==> src/rtl/lsu_pkg.sv <==
// +----------------------------------------------------------------------------+
// | lsu_pkg : shared funct3 encodings, FSM state codes and access-fault rules   |
// | Rev 1.0 : initial release                                                   |
// +----------------------------------------------------------------------------+
`timescale 1ns/1ps
`default_nettype none

package lsu_pkg;

  // RISC-V load/store width codes
  localparam logic [2:0] F3_B  = 3'b000;
  localparam logic [2:0] F3_H  = 3'b001;
  localparam logic [2:0] F3_W  = 3'b010;
  localparam logic [2:0] F3_BU = 3'b100;
  localparam logic [2:0] F3_HU = 3'b101;

  typedef logic [2:0] state_t;

  localparam state_t ST_IDLE = 3'd0;
  localparam state_t ST_RD   = 3'd1;
  localparam state_t ST_DATA = 3'd2;
  localparam state_t ST_WR   = 3'd3;
  localparam state_t ST_RESP = 3'd4;

  // Encoding and alignment legality only; range checks live in the bridge.
  function automatic logic access_fault(input logic       we,
                                        input logic [2:0] funct3,
                                        input logic [1:0] addr_lo);
    logic bad;
    bad = 1'b0;
    case (funct3)
      F3_B:    bad = 1'b0;
      F3_BU:   bad = we;
      F3_H:    bad = addr_lo[0];
      F3_HU:   bad = we | addr_lo[0];
      F3_W:    bad = (addr_lo != 2'b00);
      default: bad = 1'b1;
    endcase
    return bad;
  endfunction

endpackage

`default_nettype wire

==> src/rtl/lsu_lane_align.sv <==
// +----------------------------------------------------------------------------+
// | lsu_lane_align : load lane extraction/extension and sub-word store merge    |
// | Rev 1.0 : initial release                                                   |
// +----------------------------------------------------------------------------+
`timescale 1ns/1ps
`default_nettype none

module lsu_lane_align
  import lsu_pkg::*;
(
  input  logic [31:0] rdata,
  input  logic [1:0]  addr_lo,
  input  logic [2:0]  funct3,
  input  logic [15:0] wdata,
  output logic [31:0] load_data,
  output logic [31:0] merged
);

  logic [7:0]  w_byte;
  logic [15:0] w_half;

  assign w_byte = rdata[{addr_lo, 3'b000} +: 8];
  assign w_half = addr_lo[1] ? rdata[31:16] : rdata[15:0];

  always_comb begin
    load_data = rdata;
    case (funct3)
      F3_B:    load_data = {{24{w_byte[7]}}, w_byte};
      F3_BU:   load_data = {24'h000000, w_byte};
      F3_H:    load_data = {{16{w_half[15]}}, w_half};
      F3_HU:   load_data = {16'h0000, w_half};
      default: load_data = rdata;
    endcase
  end

  // Byte stores hit one lane; anything else reaching here is a halfword store.
  for (genvar i = 0; i < 4; i++) begin : g_lane
    localparam int LANE = i;
    logic       w_hit;
    logic [7:0] w_src;

    assign w_hit = (funct3 == F3_B) ? (addr_lo == 2'(LANE))
                                    : (addr_lo[1] == 1'(LANE / 2));
    assign w_src = ((funct3 == F3_B) || ((LANE % 2) == 0)) ? wdata[7:0] : wdata[15:8];
    assign merged[8*LANE +: 8] = w_hit ? w_src : rdata[8*LANE +: 8];
  end

endmodule

`default_nettype wire

==> src/rtl/lsu_ram_bridge.sv <==
// +----------------------------------------------------------------------------+
// | lsu_ram_bridge : single-outstanding LSU to word-RAM bridge with RMW stores  |
// | Build option : define LSU_BOUNDS_CHECK_EN to fault word indices >= SIZE     |
// | Rev 1.0 : initial release                                                   |
// +----------------------------------------------------------------------------+
`timescale 1ns/1ps
`default_nettype none

module lsu_ram_bridge
  import lsu_pkg::*;
#(
  parameter int SIZE = 512
) (
  input  logic        clk,
  input  logic        reset_n,
  input  logic        req_valid,
  output logic        req_ready,
  input  logic        req_we,
  input  logic [2:0]  req_funct3,
  input  logic [31:0] req_addr,
  input  logic [31:0] req_wdata,
  output logic        rsp_valid,
  output logic [31:0] rsp_rdata,
  output logic        rsp_err,
  output logic [31:0] ram_addr,
  output logic [31:0] ram_wdata,
  output logic [3:0]  ram_we,
  input  logic [31:0] ram_rdata
);

  localparam logic [31:0] SIZE_W = 32'(SIZE);

  state_t      r_state;
  logic        r_we;
  logic [2:0]  r_funct3;
  logic [31:0] r_addr;
  logic [31:0] r_wdata;
  logic [31:0] r_rsp_rdata;
  logic        r_rsp_err;

  logic        w_oob;
  logic        w_fault;
  logic [31:0] w_load_data;
  logic [31:0] w_merged;

`ifdef LSU_BOUNDS_CHECK_EN
  assign w_oob = ({2'b00, req_addr[31:2]} >= SIZE_W);
`else
  // Without the check the RAM simply wraps the index modulo its depth.
  logic size_unused;
  assign size_unused = ^SIZE_W;
  assign w_oob       = 1'b0;
`endif

  assign w_fault = access_fault(req_we, req_funct3, req_addr[1:0]) | w_oob;

  lsu_lane_align u_lane_align (
    .rdata     (ram_rdata),
    .addr_lo   (r_addr[1:0]),
    .funct3    (r_funct3),
    .wdata     (r_wdata[15:0]),
    .load_data (w_load_data),
    .merged    (w_merged)
  );

  always_ff @(posedge clk or negedge reset_n) begin
    if (!reset_n) begin
      r_state     <= ST_IDLE;
      r_we        <= 1'b0;
      r_funct3    <= 3'b000;
      r_addr      <= 32'h0;
      r_wdata     <= 32'h0;
      r_rsp_rdata <= 32'h0;
      r_rsp_err   <= 1'b0;
    end else begin
      case (r_state)
        ST_IDLE: begin
          if (req_valid) begin
            r_we        <= req_we;
            r_funct3    <= req_funct3;
            r_addr      <= req_addr;
            r_wdata     <= req_wdata;
            r_rsp_rdata <= 32'h0;
            r_rsp_err   <= w_fault;
            if (w_fault)
              r_state <= ST_RESP;
            else if (req_we && (req_funct3 == F3_W))
              r_state <= ST_WR;
            else
              r_state <= ST_RD;
          end
        end
        ST_RD:   r_state <= ST_DATA;
        ST_DATA: begin
          if (!r_we)
            r_rsp_rdata <= w_load_data;
          r_state <= ST_RESP;
        end
        ST_WR:   r_state <= ST_RESP;
        default: r_state <= ST_IDLE;
      endcase
    end
  end

  // RAM-facing outputs decode straight from state so reset silences them at once.
  always_comb begin
    ram_addr  = 32'h0;
    ram_wdata = 32'h0;
    ram_we    = 4'b0000;
    case (r_state)
      ST_RD: begin
        ram_addr = {2'b00, r_addr[31:2]};
      end
      ST_DATA: begin
        ram_addr = {2'b00, r_addr[31:2]};
        if (r_we) begin
          ram_wdata = w_merged;
          ram_we    = 4'b1111;
        end
      end
      ST_WR: begin
        ram_addr  = {2'b00, r_addr[31:2]};
        ram_wdata = r_wdata;
        ram_we    = 4'b1111;
      end
      default: begin
        ram_addr  = 32'h0;
        ram_wdata = 32'h0;
        ram_we    = 4'b0000;
      end
    endcase
  end

  assign req_ready = (r_state == ST_IDLE);
  assign rsp_valid = (r_state == ST_RESP);
  assign rsp_rdata = r_rsp_rdata;
  assign rsp_err   = r_rsp_err;

endmodule

`default_nettype wire

==> config.mk <==
export PLATFORM = asap7
export DESIGN_NAME = lsu_ram_bridge
export DESIGN_NICKNAME = d
export VERILOG_FILES = /design/src/rtl/lsu_pkg.sv /design/src/rtl/lsu_lane_align.sv /design/src/rtl/lsu_ram_bridge.sv
export SDC_FILE = /design/constraint.sdc
export NUM_CORES = 1
export LEC_CHECK = 0
export ABC_AREA = 1
export BUFFER_PORTS_ARGS = -buffer_cell BUFx2_ASAP7_75t_R
export CORE_ASPECT_RATIO = 1.25
export CORE_UTILIZATION = 50
export CORNER = TC
export CTS_BUF_LIST = BUFx4_ASAP7_75t_R BUFx8_ASAP7_75t_R
export CTS_CLUSTER_DIAMETER = 8
export CTS_CLUSTER_SIZE = 24
export DETAILED_ROUTE_END_ITERATION = 10
export PLACE_DENSITY_LB_ADDON = 0.3
export SLEW_MARGIN = 15
export SYNTH_ARGS = -nofsm -noshare
export SYNTH_HDL_FRONTEND = slang
export SYNTH_SLANG_ARGS = --single-unit
==> constraint.sdc <==
# times in ps, capacitances in fF
create_clock -name clk -period 270 [get_ports clk]
set_input_delay 40.5 -clock clk [delete_from_list [all_inputs] [get_ports clk]]
set_output_delay 40.5 -clock clk [all_outputs]
set_load 2 [all_outputs]
Word level (Yosys, flattened, before mapping)
Cells that the tools add are included.
{ "word_totals": {"inputBits": 103, "ff_bits": 104} }
{ "classes": {"reduce_logical": 11, "eq_ne": 16, "n_mux": 24, "shifts": 1, "n_bitwise": 2} }
{ "op_table": {"columns": ["cell", "n"], "rows": [
  ["$pmux 32 s2", 2],
  ["$pmux 32 s4", 1],
  ["$mux 32", 3],
  ["$mux 8", 5],
  ["$shiftx 32x6->8", 1],
  ["$mux 30", 1],
  ["$mux 16", 1],
  ["$eq 3x3->1 const B", 5],
  ["$eq 3x1->1 const B", 3],
  ["$eq 3x2->1 const B", 3],
  ["$logic_not 3->1", 3],
  ["$pmux 3 s3", 1],
  ["$pmux 4 s2", 1],
  ["$mux 3", 2],
  ["$pmux 1 s5", 1],
  ["$eq 2x2->1 const B", 2],
  ["$mux 1", 4],
  ["$mux 4", 1],
  ["$ne 2x2->1 const B", 2],
  ["$reduce_bool 2->1", 2],
  ["$reduce_and 3->1", 1],
  ["$reduce_or 3->1", 1],
  ["$eq 2x1->1 const B", 1],
  ["$logic_not 2->1", 1],
  ["6 further kinds", 6]
]} }

Longest topological paths before layout
Gate-level depths: netlist (run 1).
{ "depth": {"ltp_word": 6, "mapped_depth": 10} }

By module
Synthesis (run 1) repeated with hierarchy kept, for this count alone.
{ "unflattened": {"hier_cells": 794, "area_unflattened_um2": 106.055} }
{ "modules_own_cells": {"columns": ["mod", "area_each_um2", "cells_per_inst", "n_inst"], "rows": [
  ["lsu_ram_bridge", 78.601, 530, 1],
  ["lsu_lane_align", 27.454, 264, 1]
]} }

Worst setup path before layout (run 1)
OpenSTA, ideal clock, no wires.
{ "synth_path": {"path_type": "reg-to-output", "startpoint": "reg r_addr[0]", "endpoint": "out ram_wdata[0]", "arrival_time_ps": 239.4, "path_buffers": 1, "setup_slack_ps": -9.9, "stages_incl_launch_ff": 7, "path_cell_list": "DFFASRHQNx1 > INVx1 > AO21x1 > BUFx4f > INVx1 > AOI21x1 > OAI21x1"} }
{ "synth_between": {"elab_chain_cells": 5} }
{ "synth_rtl": {"columns": ["item", "line_no", "source"], "rows": [
  ["from (decl)", "lsu_ram_bridge.sv:36", "logic [31:0] r_addr;"],
  ["from (signal assigned)", "lsu_ram_bridge.sv:81", "r_addr <= req_addr;"],
  ["$logic_not 2->1", "lsu_lane_align.sv:42", "assign w_hit = (funct3 == F3_B) ? (addr_lo == 2'(LANE))"],
  ["$mux 1", "lsu_lane_align.sv:42", null],
  ["$mux 8", "lsu_lane_align.sv:45", "assign merged[8*LANE +: 8] = w_hit ? w_src : rdata[8*LANE +: 8];"],
  ["$mux 32", "lsu_ram_bridge.sv:116", "if (r_we) begin"],
  ["$pmux 32 s2", "lsu_ram_bridge.sv:110", "case (r_state)"],
  ["to (decl)", "lsu_ram_bridge.sv:26", "output logic [31:0] ram_wdata,"]
]} }
Every way passes these cells.

Worst setup path in the final report (run 1)
{ "layout_path": {"startpoint": "reg r_state[2]", "endpoint": "out ram_wdata[20]"} }
{ "layout_between": {"elab_chain_cells": 2} }
{ "layout_rtl": {"columns": ["item", "line_no", "source"], "rows": [
  ["from (decl)", "lsu_ram_bridge.sv:33", "state_t r_state;"],
  ["from (signal assigned)", "lsu_ram_bridge.sv:68", "r_state <= ST_IDLE;"],
  ["from (signal assigned)", "lsu_ram_bridge.sv:86", "r_state <= ST_RESP;"],
  ["from (signal assigned)", "lsu_ram_bridge.sv:88", "r_state <= ST_WR;"],
  ["$eq 3x2->1", "lsu_ram_bridge.sv:110", null],
  ["$pmux 32 s2 *", "lsu_ram_bridge.sv:110", null]
]} }
Mark *: on every way between the ends. The rest lies on a longest branch, timed or not.

==> metrics.cfg, run 1 <==
[setup_path]
required_ps=230
cp_max_fo=23
critical_path_arrival_ps=297
worst_path_largest_cell_delay_ps=75
cp_max_stage_cell=DFFASRHQNx1
crit_path_start_kind=register
timing.critical_path.to_type=output port
critical_path.cell_chain=BUFx3, NAND2x2, BUFx6f, OR3x1, OAI21x1, BUFx2
crit_type=reg2out

[placement]
post-place-ws_ps=-7.233
post_dp_cell_area_um2=122.2
numPortBuffers=203
dpl.hpwl_um=1909
finalWeightedCongestion=0.6037

[synthesis]
post_synth_main_area_contributors=DFFASRHQNx1 (39%), OAI21x1 (12%), NOR2x1 (10%)
mapped_area_um2=100.3
distinct_cells_synth=29
postSynthAreaPerCell_um2=0.1332
synthArstFlopShare_pct=100.0
yosysTopAreaCellShare_pct=39.31
synth_common_cells=NOR2x1 (119), DFFASRHQNx1 (104), OAI21x1 (104)
yosys_warnings=1
post_synth_inst_count=753
synth.ff_latch_count=104
yosys.cell_count.top_type=NOR2x1
sequential_cell_area_fraction_in_the_yosys_report_pct=39.31
synth_area_leader_cell=DFFASRHQNx1
main_flop_type_after_synthesis=DFFASRHQNx1

[sta]
postLayoutSetupSlackWorst_ps=-67.97
final_slew_viol_count=0
clock_skews_ps=5.227
timing_hold_violations_final=0
worstMarginPinSlew_ps=136.6
setup-violations-final=128
timing.final.crit_period_ps=338.0
max-slew-margin-rel_pct=57.32
grt_setup_unrepaired=yes
timing.final.crit_share_pct=125.2
maxClockFrequency_mhz=2959

[pwr]
vdd.ir_drop.worst_uv=4800
power.share.switching_pct=43.48
leakagePower_nw=121.2
seqPwrFrac_pct=32.2
combinationalPowerShare_pct=53.8
share_clk_of_total_power_pct=14.0
p_int_mw=1.047
switchingPower_mw=0.8057
cellPowerDensity_nw_per_um2=13090

[floorplan]
floorplan.initialDensity_pct=50.69
die_area_um2=261.6
floorplan.io_pins=206
dieHeight_um=17.83
floorplan.die.width_um=14.67
fp.coreArea_um2=197.9
rows=58

[routing]
dr.first_iter.drc_count=177
routed-via-count=8342
wl_per_cell_um=2.073
number_of_detailed_routing_iterations_run_before_antenna_repair=4
number_of_vias_per_cell_after_detailed_routing=6.447
remaining_drc_errors=0
drt_wl_total_um=2682
postRouteAntennaNets=0

[clock_network]
cts_tree=built
cts.root.buffer_cell=BUFx4
worst_skew_pair.late_latency_ps=69
worst_setup_hold_path_clk_slew_ps=33
tritoncts_buffer_count=9
cts.sink_count=104
cts_buffer_depth=2
h-tree-depth=3

[run_status]
run_status=finished with violations
violations=negative setup slack

[run]
maxCapViolations=0

[cells_and_area]
layout.area.seq_um2=39.42
post-route-cell-area_um2=141.6
antenna_cells_inserted=0
syn2layout_area_growth_pct=41.14
filler_cell_count=977
nets=1276
multi_input_area_um2=54.25
share_of_cells_above_drive_strength_1_pct=40.58

[global_route]
maximum_number_of_pins_on_one_net_before_global_route_repair=71
first_pass_grt_wire_length_um=3859
gr-usage-all-layers_pct=11.67
grt_remaining_overflow=0
grt_pass1_vias=7569

[min_path]
min-delay-path-class=in2reg

-- cells in the final DEF, fill, tap and decap left out --
cell	n
AND2x2	18
AND2x4	14
AND2x6	2
AND3x1	16
AND3x4	1
AO21x1	78
AO21x2	5
AOI21x1	6
AOI221x1	1
BUFx12f	13
BUFx16f	4
BUFx2	218
BUFx24	1
BUFx3	87
BUFx4	9
BUFx4f	2
BUFx6f	34
BUFx8	2
CKINVDCx6p67	1
DFFASRHQNx1	104
INVx1	78
INVx2	7
INVx3	1
INVx4	1
INVx5	2
INVx6	2
NAND2x1	42
NAND2x2	26
NAND3x1	7
NAND3x2	1
NOR2x1	103
NOR2x2	20
NOR3x1	16
OA21x2	7
OAI21x1	104
OAI22x1	14
OR3x1	25
TIEHIx1	104
TIELOx1	2
-- critical path, delay by kind of cell (launching register included) --
| family | cells | cell delay (ps) |
|---|---|---|
| compound gates | 1 | 13 |
| buf+inv | 3 | 85 |
| flops | 1 | 75 |
| simple gates | 2 | 47 |
-- repair_timing --
| action | CTS | global route |
|---|---|---|
| pin swaps | 10 | 9 |
| hold buffers | 66 | 12 |
| cloned | 3 | 11 |
| resized for setup | 101 | 86 |
| setup buffers | 7 | 16 |
| setup endpoints to repair | 130 | 154 |
| endpoints found under the hold margin | 94 | 13 |
-- flip-flops by register name, indices dropped and copies added, names as in the netlist --
name / cells
r_funct3: 3
rsp_rdata: 32
r_wdata: 32
r_addr: 32
r_state: 3
r_we: 1
rsp_err: 1
-- per-layer routing --
| metal | GRT usage (%) | wire, µm | vias to the layer above |
|---|---|---|---|
| M3 | 24.71 | 1423 | 608 |
| M2 | 23.51 | 806 | 4445 |
| M5 | 4.716 | 139 | 2 |
| M7 | 0 | 0 | - |
| M1 | - | - | 3149 |
| M6 | 0 | 0 | 0 |
| M4 | 4.201 | 312 | 138 |
-- path summary, 6_finish.rpt --
check | start | to | slack, ps | depth (start not counted)
max reg2reg | r_state[0] | rsp_rdata[29] | -25 | 11
max in group asynchronous | reset_n | r_wdata[0] | 187 | 4
min reg2reg | rsp_rdata[15] | rsp_rdata[15] | 55 | 1
max | r_state[2] | ram_wdata[20] | -68 | 6
min | req_addr[9] | r_addr[9] | 4 | 3
min in group asynchronous | reset_n | rsp_rdata[2] | 18 | 4
-- cell families (layout without fill, tap and decap cells) --
| family | Yosys count | in the layout | share of synthesized area (%) |
|---|---|---|---|
| and+or+nand+nor | 290 | 291 | 27.74 |
| AOI/OAI and AO/OA | 215 | 215 | 23.01 |
| buffers and inverters | 142 | 462 | 9.856 |
| DFF | 104 | 104 | 39.31 |
| other | 2 | 106 | 0.08722 |
-- layout make-up --
cell class / instances / share of cell area, %
multi-input combinational: 506 / 38.33
sequential: 104 / 27.85
timing repair buffer: 360 / 24.02
tie: 106 / 3.275
inverter: 86 / 2.771
tap: 116 / 2.390
clock buffer: 10 / 0.7725
clock inverter: 6 / 0.5974
-- power groups by stage --
stage	clock network (mW)	logic (mW)	registers [mW]
after CTS	0.261	0.869	0.588
after global placement	0	0.795	0.599
after detailed placement	0	0.802	0.598
after global routing	0.271	1.04	0.602
after floorplan	0	0.667	0.590
final	0.259	0.997	0.597
-- stage by stage --
stage | total power, mW | hold slack (ps) | setup TNS (ps) | utilization (%) | instances
floorplan | 1.257 | 19.34 | -10.87 | - | 857
global placement | 1.394 | 57.16 | -48.11 | 61.77 | 1163
finish | 1.853 | 3.803 | -4808 | 71.54 | 1294
global route | 1.909 | 0.01523 | -5884 | 71.54 | 1294
detailed placement | 1.401 | 57.70 | -153.6 | 61.77 | 1163
CTS | 1.718 | 0.4977 | -4258 | 67.14 | 1255
Power figures use the tool's default switching activity.
==> inputs of run 2 (changes only) <==
Settings changed: RECOVER_POWER from default to 100.
==> run 2 against run 1 <==
Effect of this change: the run still ends with negative setup slack unresolved; flip-flop and latch count unchanged; clock-buffer cell count unchanged; hold slack about the same; clock power about the same; sequential share of layout area up 0.066 points; critical endpoint unchanged.
==> metrics.cfg, run 2 (synthesis results as in run 1) <==
[run_status]
run_status=finished with violations
violations=negative setup slack

[cells_and_area]
most_common_cell_after_layout_fill_and_taps_aside=BUFx2
syn2layout_area_growth_pct=40.81
share_of_cells_above_drive_strength_1_pct=40.49
nets=1276
most-common-layout-cells=BUFx2 (223), NOR2x1 (104), OAI21x1 (104), DFFASRHQNx1 (104), TIEHIx1 (104)
fraction_of_the_core_area_covered_by_cells_at_the_end_of_the_flow_pct=71.37
final-instance-count-excl-fill=1294
antenna_cells_inserted=0

[routing]
number_of_vias_per_cell_after_detailed_routing=6.440
number_of_detailed_routing_iterations_run_before_antenna_repair=4
routed-via-count=8334
remaining_drc_errors=0
wl_per_cell_um=2.073
dr.first_iter.drc_count=179
postRouteAntennaNets=0
drt_wl_total_um=2683

[placement]
finalWeightedCongestion=0.6037
numPortBuffers=203
dpl.hpwl_um=1909
numPlacedInstances=1163

[floorplan]
dieHeight_um=17.83
floorplan.io_pins=206
floorplan.die.width_um=14.67
rows=58
die_area_um2=261.6
fp.coreArea_um2=197.9
floorplan.initialDensity_pct=50.69

[clock_network]
h-tree-depth=3
tritoncts_buffer_count=9
cts.sink_count=104
cts.root.buffer_cell=BUFx4
cts_buffer_depth=2
worst_setup_hold_path_clk_slew_ps=33
cts_tree=built
worst_skew_pair.late_latency_ps=69

[sta]
postLayoutSetupSlackWorst_ps=-67.89
clock_skews_ps=5.172
maxClockFrequency_mhz=2960
timing_hold_violations_final=0
max-slew-margin-rel_pct=53.14
grt_setup_unrepaired=yes
worstMarginPinSlew_ps=150.0
timing.final.crit_period_ps=337.9
timing.final.crit_share_pct=125.1
final_slew_viol_count=0
setup-violations-final=164

[setup_path]
worst_path_largest_cell_delay_ps=74
crit_path_start_kind=register
crit_type=reg2out
critical_path_arrival_ps=297
timing.critical_path.to_type=output port
r2r_slack_ps=-25
cp_max_fo=23
rr_endpoint=rsp_rdata[29]
cp_max_stage_cell=DFFASRHQNx1
rr_worst_depth=11
critical_path.cell_chain=BUFx3, NAND2x2, BUFx6f, OR3x1, OAI21x1, BUFx2
required_ps=230
crit_start=r_state[2]
startpoint_of_the_lowest_slack_register_to_register_path=r_state[0]
timing.critical_path.to=ram_wdata[20]

[pwr]
vdd.ir_drop.worst_uv=4797
power.share.switching_pct=43.53
leakagePower_nw=120.6
p_int_mw=1.044
combinationalPowerShare_pct=53.7
seqPwrFrac_pct=32.3
switchingPower_mw=0.8048
cellPowerDensity_nw_per_um2=13090
share_clk_of_total_power_pct=14.0

[global_route]
first_pass_grt_wire_length_um=3859
grt_remaining_overflow=0
maximum_number_of_pins_on_one_net_before_global_route_repair=71
gr-usage-all-layers_pct=11.67
grt_pass1_vias=7569

[min_path]
min-delay-path-class=in2reg

[run]
maxCapViolations=0

run 2: changes by cell type in the layout (fill, tap and decap cells not counted):
cell / before / now
NOR2x1: 103 / 104
AND2x4: 14 / 15
BUFx2: 218 / 223
BUFx3: 87 / 85
BUFx6f: 34 / 31
AND2x6: 2 / 1
NOR2x2: 20 / 19
run 2: per-stage QoR:
step           worst slack [ps]  hold WS, ps  setup TNS [ps]  instance area (µm²)  power, mW
6_report                 -67.89        3.805           -5400                141.2      1.849
5_1_grt                  -78.04      0.01543           -6618                141.2      1.904
4_1_cts                  -71.16       0.4977           -4258                132.9      1.718
3_5_place_dp             -7.233        57.70          -153.6                122.2      1.401
3_3_place_gp             -4.545        57.16          -48.11                122.2      1.394
2_1_floorplan            -1.503        19.34          -10.87                105.1      1.257
run 2: cell type report:
type                    instances  area (µm²)
flip-flops and latches        104       39.42
inverters                      86       3.922
repair buffers                360       33.75
fillers                       984       56.66
clock inverters                 6      0.8456
tie cells                     106       4.636
multi-input cells             506       54.16
clock buffers                  10       1.094
well taps                     116       3.383
run 2: routing by layer:
| layer | global-route usage [%] | up-vias | wire length (µm) |
|---|---|---|---|
| M7 | 0 | - | 0 |
| M6 | 0 | 0 | 0 |
| M5 | 4.716 | 2 | 139 |
| M4 | 4.201 | 140 | 312 |
| M3 | 24.71 | 603 | 1423 |
| M2 | 23.51 | 4440 | 807 |
| M1 | - | 3149 | - |
run 2: critical path, delay by kind of cell (launching register included):
kind | cells | cell delay (ps)
AO/OA/AOI/OAI | 1 | 13
buffers and inverters | 3 | 85
flip-flops | 1 | 74
AND/OR/NAND/NOR | 2 | 47
run 2: repair_timing:
action | 4_1_cts | 5_1_grt
hold buffers | 66 | 12
endpoints found under the hold margin | 94 | 13
setup buffers | 7 | 16
gates cloned | 3 | 11
endpoints found under the setup margin | 130 | 154
pin swaps | 10 | 9
resized for setup | 101 | 86
run 2: how the worst min path moves through the flow:
stage / startpoint / cells after the start / end
after floorplan: reset_n / 0 / r_addr[0]
after global placement: rsp_rdata[15] / 1 / rsp_rdata[15]
after detailed placement: rsp_rdata[15] / 1 / rsp_rdata[15]
after CTS: req_addr[26] / 3 / r_addr[26]
after global routing: req_addr[9] / 3 / r_addr[9]
final: req_addr[9] / 3 / r_addr[9]
run 2: power by group through the flow:
stage	Sequential (mW)	Combinational [mW]	Clock [mW]
finish	0.597	0.993	0.259
global route	0.602	1.03	0.271
CTS	0.588	0.869	0.261
detailed placement	0.598	0.802	0
global placement	0.599	0.795	0
floorplan	0.590	0.667	0
==> inputs of run 3 (changes only) <==
Settings changed: BUFFER_PORTS_ARGS -buffer_cell BUFx2_ASAP7_75t_R to -buffer_cell BUFx4_ASAP7_75t_R, RECOVER_POWER 100 to default.
==> run 3 against run 2 <==
Effect of this change: the run still ends with negative setup slack unresolved; critical endpoint is now ram_wdata[7]; non-clock buffer count down 23; first-iteration DRC count down 23%; hold slack better by 2.1 ps; final cell count down 1.8%; combinational power about the same; wire length down 0.52%; worst setup slack worse by 9.0 ps.
==> metrics.cfg, run 3 (synthesis results as in run 1) <==
[run_status]
run_status=finished with violations
violations=negative setup slack

[setup_path]
critical_path_arrival_ps=306
crit_path_start_kind=register
required_ps=230
timing.critical_path.to_type=output port
cp_max_fo=8
rr_worst_depth=8
crit_type=reg2out

[pwr]
cellPowerDensity_nw_per_um2=12740
power.share.switching_pct=44.35
seqPwrFrac_pct=33.1
vdd.ir_drop.worst_uv=4509
p_int_mw=1.037
share_clk_of_total_power_pct=13.6
total_power_mw=1.863
switchingPower_mw=0.8264
combinationalPowerShare_pct=53.3
leakagePower_nw=132.5

[floorplan]
rows=58
fp.coreArea_um2=197.9
floorplan.die.width_um=14.67
floorplan.io_pins=206
die_area_um2=261.6
dieHeight_um=17.83
floorplan.initialDensity_pct=50.69

[clock_network]
worst_skew_pair.late_latency_ps=69
cts.sink_count=104
cts_tree=built
cts.root.buffer_cell=BUFx4
cts_buffer_depth=2
h-tree-depth=3
worst_setup_hold_path_clk_slew_ps=34
tritoncts_buffer_count=9

[sta]
postLayoutSetupSlackWorst_ps=-76.90
final_slew_viol_count=0
fin_tns_setup_ps=-4934
maxClockFrequency_mhz=2883
timing.final.crit_period_ps=346.9
timing.final.crit_share_pct=128.5
grt_setup_unrepaired=yes
clock_skews_ps=5.248
setup-violations-final=117
worstMarginPinSlew_ps=147.3
timing_hold_violations_final=0
max-slew-margin-rel_pct=53.96

[global_route]
first_pass_grt_wire_length_um=4087
maximum_number_of_pins_on_one_net_before_global_route_repair=55
grt_remaining_overflow=0
grt_pass1_vias=7883
gr-usage-all-layers_pct=12.41

[routing]
wl_m2_um=784
number_of_detailed_routing_iterations_run_before_antenna_repair=3
postRouteAntennaNets=0
remaining_drc_errors=0
dr.first_iter.drc_count=137
route.m3.wl_um=1441
dr_wl_m4_um=298
drt_wl_total_um=2669
routed-via-count=8132
number_of_vias_per_cell_after_detailed_routing=6.398
wl_per_cell_um=2.100

[min_path]
min-delay-path-class=in2reg
worst_hold_path.num_cells=3

[cells_and_area]
most-common-layout-cells=BUFx4 (153), OAI21x1 (104), DFFASRHQNx1 (104), TIEHIx1 (104)
final-instance-count-excl-fill=1271
syn2layout_area_growth_pct=45.78
most_common_cell_after_layout_fill_and_taps_aside=BUFx4
nets=1253
share_of_cells_above_drive_strength_1_pct=42.16
antenna_cells_inserted=0

[placement]
finalWeightedCongestion=0.6162
dpl.hpwl_um=1987
numPlacedInstances=1174
post-place-ws_ps=2.735
numPortBuffers=203

[run]
maxCapViolations=0

## run 3: changes by cell type in the layout (fill, tap and decap cells not counted), sizes merged
| cell | change |
|---|---|
| CKINVDC | +1 |
| AO21 | +1 |
| BUF | -24 |
| AND2 | -1 |
## run 3: worst paths after layout
kind / end / slack, ps / from
max: ram_wdata[7] / -77 / r_state[2]
min: r_wdata[4] / 6 / req_wdata[4]
max reg2reg: r_wdata[28] / -27 / r_state[2]
min reg2reg: rsp_rdata[15] / 55 / rsp_rdata[15]
max in group asynchronous: r_addr[0] / 198 / reset_n
min in group asynchronous: r_wdata[5] / 6 / reset_n
## run 3: cell type report
class	count	area [µm²]
clock buffers	9	0.9185
clock inverters	7	1.166
well taps	116	3.383
fillers	957	51.67
repair buffers	337	36.92
inverters	86	3.893
multi-input cells	506	55.87
tie cells	106	4.636
flip-flops and latches	104	39.42
## run 3: routing by layer
layer	track usage, %	part of all wire [%]	vias to the layer above
M1	-	-	3098
M2	23.73	29	4354
M3	27.19	54	538
M4	5.118	11	142
M5	4.545	5.4	0
M6	0	0	0
M7	0	0	-
## run 3: worst max-delay path, stage by stage (launching register included)
cell	delay, ps
DFFASRHQNx1	67
BUFx3	25
NAND2x2	14
NOR2x2	17
AND2x4	29
BUFx12f	27
NAND3x2	18
OAI21x1	15
BUFx4f	21
## run 3: stage by stage
stage	util [%]	hold WS, ps	cell area [µm²]
4_1_cts	70.92	3.605	140.3
2_1_floorplan	-	19.34	105.1
3_5_place_dp	65.38	57.98	129.4
3_3_place_gp	65.38	58.33	129.4
5_1_grt	73.89	1.626	146.2
6_report	73.89	5.883	146.2
## run 3: what timing repair did
item | in CTS | in global routing
setup buffers | 8 | 12
pin swaps | 4 | 26
hold buffers | 57 | 1
gates resized for setup | 108 | 105
cloned | 5 | 3
hold endpoints to repair | 86 | 1
setup endpoints to repair | 79 | 138
## run 3: power by group through the flow
stage / clock network [mW] / registers (mW) / logic (mW)
6_report: 0.254 / 0.617 / 0.993
5_1_grt: 0.267 / 0.622 / 1.03
4_1_cts: 0.255 / 0.600 / 0.920
3_5_place_dp: 0 / 0.600 / 0.857
3_3_place_gp: 0 / 0.599 / 0.851
2_1_floorplan: 0 / 0.590 / 0.667
